==> src/rtl/filter_output_packer_if.sv <==
// Word stream from the pixel packer to a DMA/bus writer.
// The packer drives word/keep/last/valid; the writer drives ready.
interface filter_output_packer_if;
    logic [31:0] word_o;
    logic [3:0]  keep_o;
    logic        last_o;
    logic        valid_o;
    logic        ready_i;

    modport master (
        output word_o,
        output keep_o,
        output last_o,
        output valid_o,
        input  ready_i
    );

    modport slave (
        input  word_o,
        input  keep_o,
        input  last_o,
        input  valid_o,
        output ready_i
    );
endinterface

==> src/rtl/filter_output_packer.sv <==
// Packs the 3x3 filter's 8-bit pixel stream into 32-bit words.
// A completed word is held back until the next pixel or the frame end,
// so that the last flag is known when the word enters the output FIFO.
// The input side has no backpressure; a full FIFO drops words and
// raises a sticky overflow flag.
module filter_output_packer #(
    parameter int DEPTH = 16
) (
    input  logic                     clock,
    input  logic                     reset,
    input  logic [7:0]               data_i,
    input  logic                     valid_i,
    input  logic                     frame_i,
    filter_output_packer_if.master   out_bus,
    output logic [$clog2(DEPTH):0]   level_o,
    output logic                     overflow_o
);
    localparam int AW = $clog2(DEPTH);
    localparam int PW = AW + 1;

    logic        frame_prev;
    logic [2:0]  cnt;
    logic [31:0] acc;
    logic [4:0]  lane_lsb;

    logic        accept;
    logic        frame_end;
    logic        push;
    logic        push_last;
    logic [3:0]  push_keep;

    logic [PW-1:0] wr_ptr;
    logic [PW-1:0] rd_ptr;
    logic          full;
    logic          empty;
    logic          pop;
    logic          write_en;
    logic [36:0]   mem [DEPTH];
    logic [36:0]   head;

    assign accept    = valid_i && frame_i;
    assign frame_end = frame_prev && !frame_i;
    assign lane_lsb  = {cnt[1:0], 3'b000};

    // A full accumulator is flushed by the next pixel; any content is flushed at frame end.
    assign push      = (accept && (cnt == 3'd4)) || (frame_end && (cnt != 3'd0));
    assign push_last = frame_end;

    // Byte enables of the word being pushed follow the number of filled lanes.
    always_comb begin
        push_keep = 4'h0;
        case (cnt)
            3'd1:    push_keep = 4'h1;
            3'd2:    push_keep = 4'h3;
            3'd3:    push_keep = 4'h7;
            3'd4:    push_keep = 4'hF;
            default: push_keep = 4'h0;
        endcase
    end

    // Accumulator and frame edge tracking.
    always_ff @(posedge clock or negedge reset) begin
        if (!reset) begin
            frame_prev <= 1'b0;
            cnt        <= 3'd0;
            acc        <= 32'd0;
        end else begin
            frame_prev <= frame_i;
            if (accept) begin
                if (cnt == 3'd4) begin
                    acc <= {24'd0, data_i};
                    cnt <= 3'd1;
                end else begin
                    acc[lane_lsb +: 8] <= data_i;
                    cnt                <= cnt + 3'd1;
                end
            end else if (frame_end) begin
                acc <= 32'd0;
                cnt <= 3'd0;
            end
        end
    end

    assign full     = (wr_ptr[AW] != rd_ptr[AW]) && (wr_ptr[AW-1:0] == rd_ptr[AW-1:0]);
    assign empty    = (wr_ptr == rd_ptr);
    assign pop      = !empty && out_bus.ready_i;
    // A simultaneous pop frees the slot, so a push into a full FIFO still lands.
    assign write_en = push && (!full || pop);

    // FIFO storage; contents are only observable through the empty-gated head.
    always_ff @(posedge clock) begin
        if (write_en) begin
            mem[wr_ptr[AW-1:0]] <= {push_last, push_keep, acc};
        end
    end

    // Pointers and sticky overflow.
    always_ff @(posedge clock or negedge reset) begin
        if (!reset) begin
            wr_ptr     <= '0;
            rd_ptr     <= '0;
            overflow_o <= 1'b0;
        end else begin
            if (write_en) begin
                wr_ptr <= wr_ptr + 1'b1;
            end
            if (pop) begin
                rd_ptr <= rd_ptr + 1'b1;
            end
            if (push && full && !pop) begin
                overflow_o <= 1'b1;
            end
        end
    end

    assign head    = mem[rd_ptr[AW-1:0]];
    assign level_o = wr_ptr - rd_ptr;

    // Head outputs read zero while the FIFO is empty.
    always_comb begin
        out_bus.valid_o = !empty;
        out_bus.word_o  = 32'd0;
        out_bus.keep_o  = 4'h0;
        out_bus.last_o  = 1'b0;
        if (!empty) begin
            out_bus.word_o = head[31:0];
            out_bus.keep_o = head[35:32];
            out_bus.last_o = head[36];
        end
    end
endmodule

==> src/flat_wrapper.sv <==
// flat-port wrapper written by rule: the top's interface ports become plain ports
module filter_output_packer_flat 
#(
    parameter int DEPTH = 16
)
  (clock, reset, data_i, valid_i, frame_i, level_o, overflow_o, out_bus_word_o, out_bus_keep_o, out_bus_last_o, out_bus_valid_o, out_bus_ready_i);
  filter_output_packer_if out_bus_i ();
  input  logic clock;
  input  logic reset;
  input  logic [7:0] data_i;
  input  logic valid_i;
  input  logic frame_i;
  output logic [$clog2(DEPTH):0] level_o;
  output logic overflow_o;
  output wire logic [$bits(out_bus_i.word_o)-1:0] out_bus_word_o;
  output wire logic [$bits(out_bus_i.keep_o)-1:0] out_bus_keep_o;
  output wire logic [$bits(out_bus_i.last_o)-1:0] out_bus_last_o;
  output wire logic [$bits(out_bus_i.valid_o)-1:0] out_bus_valid_o;
  input wire logic [$bits(out_bus_i.ready_i)-1:0] out_bus_ready_i;
  assign out_bus_word_o = out_bus_i.word_o;
  assign out_bus_keep_o = out_bus_i.keep_o;
  assign out_bus_last_o = out_bus_i.last_o;
  assign out_bus_valid_o = out_bus_i.valid_o;
  assign out_bus_i.ready_i = out_bus_ready_i;
  filter_output_packer #(.DEPTH(DEPTH)) u_core (.clock(clock), .reset(reset), .data_i(data_i), .valid_i(valid_i), .frame_i(frame_i), .out_bus(out_bus_i), .level_o(level_o), .overflow_o(overflow_o));
endmodule
==> config.mk <==
export PLATFORM = asap7
export DESIGN_NAME = filter_output_packer_flat
export DESIGN_NICKNAME = d
export VERILOG_FILES = /design/src/rtl/filter_output_packer_if.sv /design/src/rtl/filter_output_packer.sv /design/src/flat_wrapper.sv
export SDC_FILE = /design/constraint.sdc
export NUM_CORES = 1
export LEC_CHECK = 0
export BUFFER_PORTS_ARGS = -buffer_cell BUFx4_ASAP7_75t_R
export CORE_MARGIN = 1
export CORE_UTILIZATION = 40
export CORNER = WC
export DETAILED_ROUTE_END_ITERATION = 10
export HOLD_SLACK_MARGIN = 10.0
export PLACE_DENSITY = 0.56
export SETUP_SLACK_MARGIN = 10.0
export SYNTH_ARGS = -nofsm -noshare
export SYNTH_HDL_FRONTEND = slang
export SYNTH_SLANG_ARGS = --single-unit
==> constraint.sdc <==
# times in ps, capacitances in fF
create_clock -name clock -period 1830 [get_ports clock]
set_input_delay 366 -clock clock [delete_from_list [all_inputs] [get_ports clock]]
set_output_delay 366 -clock clock [all_outputs]
set_load 1 [all_outputs]
* Yosys cells after proc, flatten, opt, wreduce, memory -nomap -nowiden *
Memories as Yosys holds them, arrays and structs flattened.
Cells that the tools add are included.

word-level totals
  bits in registers = 47
  RAM bits = 592
  logic and storage cells = 51
  memories = 1

cells by class
  add/sub/neg operators = 5
  equality and inequality tests = 7
  shift operators = 2
  muxes and demuxes = 13
  reductions and logical operators = 17

memories
  name        depth  width  rd ports  clocked after Yosys merged registers in  wr ports  line                        text
  u_core.mem  16     37     1         0                                        1         filter_output_packer.sv:38  logic [36:0] mem [DEPTH];

operator list
  operator                                              number
  2-to-1 mux 32 bit                                     4
  bitwise mux 32 bit                                    1
  variable shift 8 x 7 -> 32 bit, first input constant  1
  indexed part select 8 x 7 -> 32 bit                   1
  one-hot mux 4 bit (4 select lines)                    1
  adder 5 x 1 -> 5 bit, second input constant           2
  logical AND 1 bit                                     9
  2-to-1 mux 3 bit                                      3
  negator 5 -> 7 bit                                    1
  equality test 3 x 2 -> 1 bit, second input constant   2
  equality test 5 bit                                   1
  subtractor 5 bit                                      1
  equality test 4 bit                                   1
  zero test 1 bit                                       4
  2-to-1 mux 4 bit                                      1
  adder 3 x 1 -> 3 bit, second input constant           1
  equality test 3 x 1 -> 1 bit, second input constant   1
  equality test 3 bit, second input constant            1
  2-to-1 mux 1 bit                                      3
  nonzero test 3 bit                                    1
  logical OR 1 bit                                      2
  nonzero test 2 bit                                    1
  inequality test 1 bit                                 1

* Logic depth before layout (Yosys ltp) *
Gate-level depths: netlist (run 1).

  depth after elaboration = 7
  mapped depth = 9
  mapped depth without buffers = 6

* Worst setup path before layout (run 1) *
No wires, ideal clock.

  kind = register -> output
  start = reg u_core.rd_ptr[0]
  end = out level_o[4]
  arrival = 517.2 ps
  required time = 1464.0 ps
  path slack = 946.8 ps
  stages on the path, launching flop included = 10
  buffers on the path = 3
  cell sequence = DFFASRHQNx1 > BUFx2 > INVx1 > BUFx2 > BUFx2 > AND2x2 > FAx1 > MAJx2 > MAJx2 > XOR2x2

on the way
  cells in the longest elaborated chain, start to end = 1

RTL lines
  item                    line                         text
  from (decl)             filter_output_packer.sv:33   logic [PW-1:0] rd_ptr;
  from (signal assigned)  filter_output_packer.sv:108  rd_ptr <= rd_ptr + 1'b1;
  subtractor 5 bit        filter_output_packer.sv:117  assign level_o = wr_ptr - rd_ptr;
  to (decl)               flat_wrapper.sv:13           output logic [$clog2(DEPTH):0] level_o;

No other way between the ends.

* Worst setup path in the final report (run 1) *
Same ends and word-level chain as after synthesis.

==> results.md, run 1 <==
* Post-synth top area cell: DFFHQNx1
* Critical path depth in cells at 9
* Simple-gate share of the synthesized area at 0.1143
* Iteration-0 DRC Markers at 776
* Hold slack at 76.73 ps
* Routed len/inst at 3.630 um
* Status: finished, final reports clean
* Compound-Gate Fraction of Synth Area at 0.3554
* Total die area at 1267 um2
* Most common library cells after synthesis: DFFHQNx1, OA21x2, AOI21x1, INVx1, NAND2x1
* Pwr Total at 0.001765 W
* CTS tree: built
* Post-Place Cells at 3520
* PD cells at 3829 nW/um2
* Max incr delay on CP at 152 ps
* Minimum clock period at 1308 ps
* Synthesized area per cell at 0.1323 um2
* RSZ-0062 raised after global routing: false
* Number of gates resized after cts at 0
* Starting Density at 0.4020
* Core region area at 1123 um2
* I/O pins at 57
* Worst-path cell chain: BUFx5 > INVx3 > BUFx2 > AND2x2 > FAx1 > MAJx2 > MAJx2 > XOR2x2 > BUFx4
* Area after DPL at 443.3 um2
* Multi-input gate area at 215.2 um2
* Critical Path RT at 1464 ps
* Net Switching at 0.0006145 W
* Root buf cell: BUFx8
* Leak pwr at 5247 nW
* Largest net degree at the start of global routing at 89
* Final Max Tran Viols at 0
* Cts bufs inserted at 39
* Largest family of logic cells by synthesized area: compound AO/OA/AOI/OAI gates
* FF-to-FF path depth at 8
* H-tree levels at 2
* Hold_buf cts at 0
* Cell Int Power at 0.001145 W
* Clk buf depth at 3
* Die Wd at 35.59 um
* Worst-path clk slew at 24 ps
* # DRC at 0
* Min-delay worst type: reg -> reg
* Design area at 460.8 um2
* First-pass DRT Iterations at 4
* VDD IR max at 1484 uV
* Switching share of power at 0.3483
* Share of cells above drive strength 1 at 0.3533
* Synth Flop Type: DFFHQNx1
* XOR/XNOR share of the synthesized area at 0.005427
* CP bufs+invs at 4
* Ant. Diodes at 0
* Crit path capture type: output pin
* Sequential power share at 0.377
* Die height at 35.59 um
* Most common cell in the synthesized netlist: DFFHQNx1
* Post-DR vias/cell at 9.195
* Total number of yosys warnings at 1
* Number of cell rows at 124
* Cell variety after synth at 37
* Final count of hold timing violations at 0
* Yosys top cell area share at 0.3825
* FMAX at 764.7 MHz
* Ranking of synthesized cells by area: DFFHQNx1, OA21x2, AOI21x1, OA211x2, NAND2x1
* Skew-Pair Late Insertion Delay at 145 ps
* Worst path top cell family by delay: buffers and inverters
* Adder-Cell Fraction of Synth Area at 0.001486
* Dpl hpwl at 7525 um
* CTS sink count at 639
* ANT nets after route at 0
* Relative slew slack at 0.04988
* Vias in the first global route at 28300
* Fin Setup TNS at 0 ps
* Final weighted congestion in routability-driven placement at 0.5772
* Clock network fraction of total power at 0.150
* CP Launch Type: flop
* GRT Util Overall at 0.1203
* Final Skew at 17.22 ps
* Sequential share of the synthesized area at 0.4219
* Total of max-cap violations at 0
* CP Class: reg -> out
* Worst-margin pin slew at 304.0 ps
* Logic pwr share at 0.474
* Fillers at 5399
* IO buf count at 56
* Cells after Synth at 3411
* Setup bufs post-CTS at 0
* Crit path top cell by count: MAJx2
* Drt total wl at 13050 um
* Synthesized flop and latch total at 639
* Asr flop ratio synth at 0.07355
* Hold path cells at 1
* First-pass GRT wire length at 18500 um
* Fin crit share at 0.7146
* Slowest stage cell, crit path: BUFx2
* Fin cells at 3594
* Final net count at 3267
* WP data arrival at 942 ps
* Layout Area Growth over Synthesis at 2.093%
* Register area at 190.4 um2
* Via count at 33050
* CP max FO at 73
* Final setup violation count at 0
* Post-Syn Area at 451.4 um2
* Global route overflow at 0
-- power by group through the flow --
stage	sequential, W	combinational [W]	clock [W]
final	0.000665	0.000836	0.000264
after global routing	0.000672	0.000868	0.000276
after CTS	0.000665	0.000831	0.000266
after detailed placement	0.000676	0.000828	0
after global placement	0.000675	0.000824	0
after floorplan	0.000659	0.000693	0
-- final timing paths --
path	slack (ps)	endpoint	start
min reg2reg	77	u_core.mem[4][35]	u_core.mem[4][35]
max in group asynchronous	1425	u_core.acc[8]	reset
min in group asynchronous	238	u_core.acc[12]	reset
max reg2reg	723	u_core.mem[5][25]	u_core.rd_ptr[1]
min	77	u_core.mem[4][35]	u_core.mem[4][35]
max	522	level_o[4]	u_core.rd_ptr[0]
-- through the flow --
| step | worst slack, ps | utilization |
|---|---|---|
| finish | 522.3 | 0.4104 |
| global route | 492.8 | 0.4104 |
| CTS | 534.8 | 0.4100 |
| detailed placement | 653.5 | 0.3949 |
| global placement | 656.9 | 0.3949 |
| floorplan | 946.8 | - |
-- state kept, by name, summed over array words and instances, names as in the netlist --
| register | flops |
|---|---|
| u_core.acc | 32 |
| u_core.frame_prev | 1 |
| u_core.wr_ptr | 5 |
| u_core.overflow_o | 1 |
| u_core.rd_ptr | 5 |
| u_core.cnt | 3 |
| u_core.mem | 592 |
-- cell families (layout without fill, tap and decap cells) --
kind of cell / after synthesis / in the layout
AOI/OAI and AO/OA: 1465 / 1465
buffers and inverters: 708 / 534
DFF: 639 / 639
and+or+nand+nor: 579 / 579
xor gates and xnor gates: 15 / 15
adders and majority gates: 4 / 4
other: 1 / 47
-- cell usage in the layout (no fill, tap or decap), types with 4 or more instances in the layout --
| cell | count |
|---|---|
| OA211x2 | 280 |
| DFFASRHQNx1 | 47 |
| OR4x1 | 12 |
| AND3x1 | 78 |
| OR2x2 | 6 |
| TIEHIx1 | 47 |
| BUFx4 | 56 |
| BUFx16f | 35 |
| AO21x1 | 134 |
| INVx1 | 329 |
| OA33x2 | 50 |
| AOI21x1 | 372 |
| OA21x2 | 568 |
| XNOR2x2 | 10 |
| BUFx4f | 7 |
| INVx3 | 8 |
| BUFx2 | 43 |
| BUFx5 | 12 |
| BUFx10 | 11 |
| NAND2x2 | 4 |
| NOR2x1 | 12 |
| BUFx3 | 18 |
| AO32x1 | 24 |
| OAI21x1 | 28 |
| DFFHQNx1 | 592 |
| NAND2x1 | 316 |
| AND2x2 | 17 |
| NOR2x2 | 8 |
| OR3x1 | 122 |
| BUFx8 | 5 |
-- layer usage --
layer  up-vias  wire length, um  track usage
M3        2293             6466       0.2501
M4         173             1400      0.02809
M6           2                0            0
M5           4              200      0.01558
M7           -                1            0
M1       11370                -            -
M2       19200             4978       0.2889
-- final cells by class --
type,count,area share
timing repair buffer,131,0.02721
multi-input combinational,2063,0.4670
tap,311,0.01968
inverter,331,0.03155
sequential,639,0.4133
clock inverter,10,0.002531
tie,47,0.004461
clock buffer,62,0.03433
Power figures use the tool's default switching activity.
==> run 2, diff against run 1 <==
PLACE_DENSITY = 0.58   (was 0.56)
clock period = 1138 ps   (was 1830 ps; I/O delays follow)
==> run 2 against run 1 <==
- routed wire length shrank 3.6%
- register-to-register slack lost 490 ps
- non-clock buffer count grew 1
- largest power group unchanged
- worst setup slack lost 450 ps
- global-route usage shrank 0.44 points
- utilization is essentially flat
- combinational power grew 59%
- critical path depth shrank 1
==> results.md, run 2 (synthesis gave the netlist of run 1 again) <==
* Leak pwr at 5248 nW
* Vias in the first global route at 26950
* Minimum clock period at 1065 ps
* Post-layout util at 0.4104
* IO buf count at 56
* Final count of hold timing violations at 0
* GRT Util Overall at 0.1159
* Share of cells above drive strength 1 at 0.3531
* Routed M2 length at 5138 um
* I/O pins at 57
* Iteration-0 DRC Markers at 794
* CP Class: reg -> out
* Register area at 190.4 um2
* CTS tree: built
* Most frequent cells in the layout: DFFHQNx1, OA21x2, AOI21x1
* Fin crit share at 0.9358
* Global route overflow at 0
* M3 WL post-DR at 5932 um
* Skew-Pair Late Insertion Delay at 140 ps
* Starting Density at 0.4020
* Dpl hpwl at 7185 um
* WP data arrival at 837 ps
* Final weighted congestion in routability-driven placement at 0.5701
* Ant. Diodes at 0
* Switching share of power at 0.3444
* Status: finished, final reports clean
* Total die area at 1267 um2
* ANT nets after route at 0
* Hold_buf cts at 0
* Multi-input gate area at 215.2 um2
* Critical Path RT at 910 ps
* Via count at 32330
* Final Skew at 15.22 ps
* Cell Int Power at 0.001836 W
* Max incr delay on CP at 155 ps
* Min-delay worst type: reg -> reg
* Number of cell rows at 124
* Total of max-cap violations at 0
* Setup bufs post-CTS at 0
* Core region area at 1123 um2
* Net Switching at 0.0009674 W
* Worst-margin pin slew at 274.7 ps
* Routed len/inst at 3.502 um
* M4 routed WL at 1355 um
* CP Launch Type: flop
* Final net count at 3267
* Max FFs per register at 592
* Worst-path clk slew at 25 ps
* PD cells at 6097 nW/um2
* Clk buf depth at 3
* # DRC at 0
* Layout Area Growth over Synthesis at 2.077%
* First-pass DRT Iterations at 5
* Fin Setup TNS at 0 ps
* Logic pwr share at 0.472
* Fillers at 5429
* VDD IR max at 2221 uV
* Worst-path cell chain: BUFx6f > BUFx5 > NAND2x1 > OA211x2 > AO21x1 > OA21x2 > OA21x2 > BUFx4
* Root buf cell: BUFx8
* CTS sink count at 639
* Final setup violation count at 0
* FMAX at 939.0 MHz
* First-pass GRT wire length at 17830 um
* RSZ-0062 raised after global routing: false
* Cts bufs inserted at 38
* Commonest non-fill, non-tap cell in the layout: DFFHQNx1
* H-tree levels at 2
* Post-DR vias/cell at 8.999
* Largest net degree at the start of global routing at 89
* CP max FO at 88
* Final Max Tran Viols at 0
* Drt total wl at 12580 um
* Slowest stage cell, crit path: DFFASRHQNx1
* Relative slew slack at 0.1414
* Crit path capture type: output pin
* Die height at 35.59 um
* Die Wd at 35.59 um
* Number of gates resized after cts at 0
* Crit path top cell by count: OA21x2
* Sequential power share at 0.379
* Clock network fraction of total power at 0.149
==> run 2: changes by cell type in the layout (fill, tap and decap cells not counted), sizes merged <==
cell | previous run | this run
INV | 340 | 337
BUF | 193 | 195
==> run 2: area by class of cell <==
cell class	instances	share of cell area
tie	47	0.004462
sequential	639	0.4134
inverter	331	0.03155
clock inverter	7	0.001709
timing repair buffer	132	0.02782
multi-input combinational	2063	0.4670
tap	311	0.01968
clock buffer	63	0.03440
==> run 2: final timing paths <==
kind	from	to	slack [ps]	depth (start not counted)
hold reg to reg	u_core.mem[10][35]	u_core.mem[10][35]	76	1
setup reg to reg	u_core.rd_ptr[2]	u_core.mem[1][12]	233	8
hold / removal	u_core.mem[10][35]	u_core.mem[10][35]	76	1
setup / recovery	u_core.rd_ptr[0]	out_bus_word_o[20]	73	8
max in group asynchronous	reset	u_core.acc[26]	931	1
min in group asynchronous	reset	u_core.frame_prev	123	1
==> run 2: critical path, delay by kind of cell (launching register included) <==
kind	cells	cell delay, ps
compound gates	4	173
buf+inv	3	291
flops	1	155
simple gates	1	27
==> run 2: metal layers <==
metal | up-vias | track usage | part of all wire
M1 | 11370 | - | -
M2 | 18810 | 0.2930 | 0.41
M3 | 2020 | 0.2293 | 0.47
M4 | 136 | 0.02941 | 0.11
M5 | 0 | 0.01191 | 0.012
M6 | 0 | 0 | 0
M7 | - | 0 | 0
==> run 2: stage by stage <==
step	cells	worst slack (ps)	power (W)	instance area (um2)	hold WS [ps]
final	3593	73.06	0.002809	460.7	76.41
after global routing	3593	42.01	0.002900	460.7	78.76
after CTS	3593	80.30	0.002809	460.7	76.87
after detailed placement	3523	210.6	0.002402	444.1	76.77
after global placement	3523	217.5	0.002399	444.1	76.23
after floorplan	3457	393.2	0.002170	453.4	74.06
==> run 2: power groups by stage <==
| stage | Clock [W] | Sequential [W] | Combinational, W |
|---|---|---|---|
| after floorplan | 0 | 0.00106 | 0.00111 |
| after global placement | 0 | 0.00108 | 0.00132 |
| after detailed placement | 0 | 0.00108 | 0.00132 |
| after CTS | 0.000421 | 0.00106 | 0.00132 |
| after global routing | 0.000436 | 0.00108 | 0.00139 |
| final | 0.000419 | 0.00106 | 0.00133 |
==> run 3, diff against run 2 <==
MAX_ROUTING_LAYER = M5   (was default)
PLACE_DENSITY = 0.56   (was 0.58)
clock period = 1123 ps   (was 1138 ps; I/O delays follow)
==> run 3 against run 2 <==
- the flow now finishes with violations (slew limit)
- clock skew increased by 0.099 ps
- die area unchanged
- worst hold slack improved by 0.87 ps
- sequential power about the same
- global-route usage increased by 3.9 points
- routed wire length increased by 3.3%
- worst setup slack got worse by 6.6 ps
- critical path type unchanged
- largest power group unchanged
- highest routed layer unchanged
==> results.md, run 3 (synthesis gave the netlist of run 1 again) <==
* I/O pins at 57
* Cell Int Power at 0.001864 W
* First-pass GRT wire length at 18300 um
* Drt total wl at 13000 um
* Hold_buf cts at 0
* Pwr Total at 0.002863 W
* Fin crit share at 0.9408
* Pre-CTS WS at 220.6 ps
* CP Launch Type: flop
* Fillers at 5330
* Post-DR vias/cell at 9.086
* Number of cell rows at 124
* Dpl hpwl at 7472 um
* Skew-Pair Late Insertion Delay at 141 ps
* RSZ-0062 raised after global routing: false
* Crit path capture type: output pin
* Final worst setup slack at 66.43 ps
* # DRC at 0
* Routed len/inst at 3.617 um
* Root buf cell: BUFx8
* Largest net degree at the start of global routing at 89
* Worst-margin pin slew at 323.7 ps
* Total die area at 1267 um2
* CP Class: reg -> out
* GRT Util Overall at 0.1547
* IO buf count at 56
* Final net count at 3267
* Critical Path RT at 898 ps
* Global route overflow at 0
* Setup bufs post-CTS at 0
* Ant. Diodes at 0
* Failing checks: slew limit
* Final Skew at 15.32 ps
* Share of cells above drive strength 1 at 0.3531
* Total of max-cap violations at 0
* Layout Area Growth over Synthesis at 2.164%
* Status: finished with violations
* Starting Density at 0.4020
* Relative slew slack at -0.01164
* Hold slack at 77.28 ps
* CTS tree: built
* Number of gates resized after cts at 0
* Minimum clock period at 1057 ps
* Die Wd at 35.59 um
* Max FFs per register at 592
* Via count at 32650
* Die height at 35.59 um
* Clk buf depth at 3
* VDD IR max at 2257 uV
* CP max FO at 77
* Clock network fraction of total power at 0.148
* Commonest non-fill, non-tap cell in the layout: DFFHQNx1
* CTS sink count at 639
* Fin Setup TNS at 0 ps
* Vias in the first global route at 28190
* Min-delay worst type: reg -> reg
* WP data arrival at 832 ps
* Leak pwr at 5273 nW
* Worst-path clk slew at 25 ps
* FMAX at 946.5 MHz
* Logic pwr share at 0.474
* H-tree levels at 2
* Iteration-0 DRC Markers at 676
* Net Switching at 0.0009937 W
* PD cells at 6210 nW/um2
* First-pass DRT Iterations at 6
* ANT nets after route at 0
* Core region area at 1123 um2
* Final setup violation count at 0
* Most frequent cells in the layout: DFFHQNx1, OA21x2, AOI21x1
* Cts bufs inserted at 39
* Final Max Tran Viols at 16
* Sequential power share at 0.378
* Final weighted congestion in routability-driven placement at 0.6353
* Final count of hold timing violations at 0
* Switching share of power at 0.3470
run 3: changes by cell type in the layout (fill, tap and decap cells not counted), sizes merged:
| cell | delta |
|---|---|
| CKINVDC | -1 |
| BUF | +3 |
| INV | -2 |
run 3: worst paths after layout:
| kind | from | end | slack (ps) | cells after the start |
|---|---|---|---|---|
| min in group asynchronous | reset | u_core.acc[12] | 122 | 1 |
| worst max register to register | u_core.rd_ptr[1] | u_core.mem[0][5] | 262 | 6 |
| worst min-delay path | u_core.mem[10][35] | u_core.mem[10][35] | 77 | 1 |
| worst min register to register | u_core.mem[10][35] | u_core.mem[10][35] | 77 | 1 |
| max in group asynchronous | reset | u_core.acc[16] | 924 | 1 |
| worst max-delay path | u_core.rd_ptr[0] | out_bus_word_o[29] | 66 | 8 |
run 3: final cells by class:
cell class	count	area [um2]	share of cell area
multi-input cells	2063	215.2	0.4666
flip-flops and latches	639	190.4	0.4130
clock buffers	67	16.11	0.03494
inverters	331	14.54	0.03152
repair buffers	131	13.40	0.02906
well taps	311	9.069	0.01967
tie cells	47	2.056	0.004458
clock inverters	4	0.3353	0.0007272
run 3: worst max-delay path, stage by stage (launching register included):
cell         delay [ps]
DFFASRHQNx1         113
BUFx5               133
BUFx2               163
NAND2x1              30
OA211x2              64
AO21x1               35
OA21x2               36
OA21x2               45
BUFx4                45
run 3: through the flow:
stage / std cells / utilization / instance area (um2)
6_report: 3593 / 0.4107 / 461.1
2_1_floorplan: 3457 / - / 453.4
3_5_place_dp: 3521 / 0.3957 / 444.2
4_1_cts: 3592 / 0.4103 / 460.7
3_3_place_gp: 3521 / 0.3957 / 444.2
5_1_grt: 3593 / 0.4107 / 461.1
run 3: power by group through the flow:
stage	Clock (W)	Combinational, W	Sequential, W
after detailed placement	0	0.00135	0.00110
after CTS	0.000425	0.00135	0.00108
final	0.000424	0.00136	0.00108
after global placement	0	0.00134	0.00110
after floorplan	0	0.00113	0.00107
after global routing	0.000442	0.00141	0.00109
run 3: layer usage:
layer / GRT usage / wire length [um] / vias to the layer above / part of all wire
M4: 0.03152 / 1379 / 176 / 0.11
M7: - / 0 / - / 0
M1: - / - / 11370 / -
M6: - / 0 / 0 / 0
M2: 0.2839 / 5090 / 18960 / 0.39
M3: 0.2478 / 6338 / 2142 / 0.49
M5: 0.01288 / 188 / 0 / 0.014
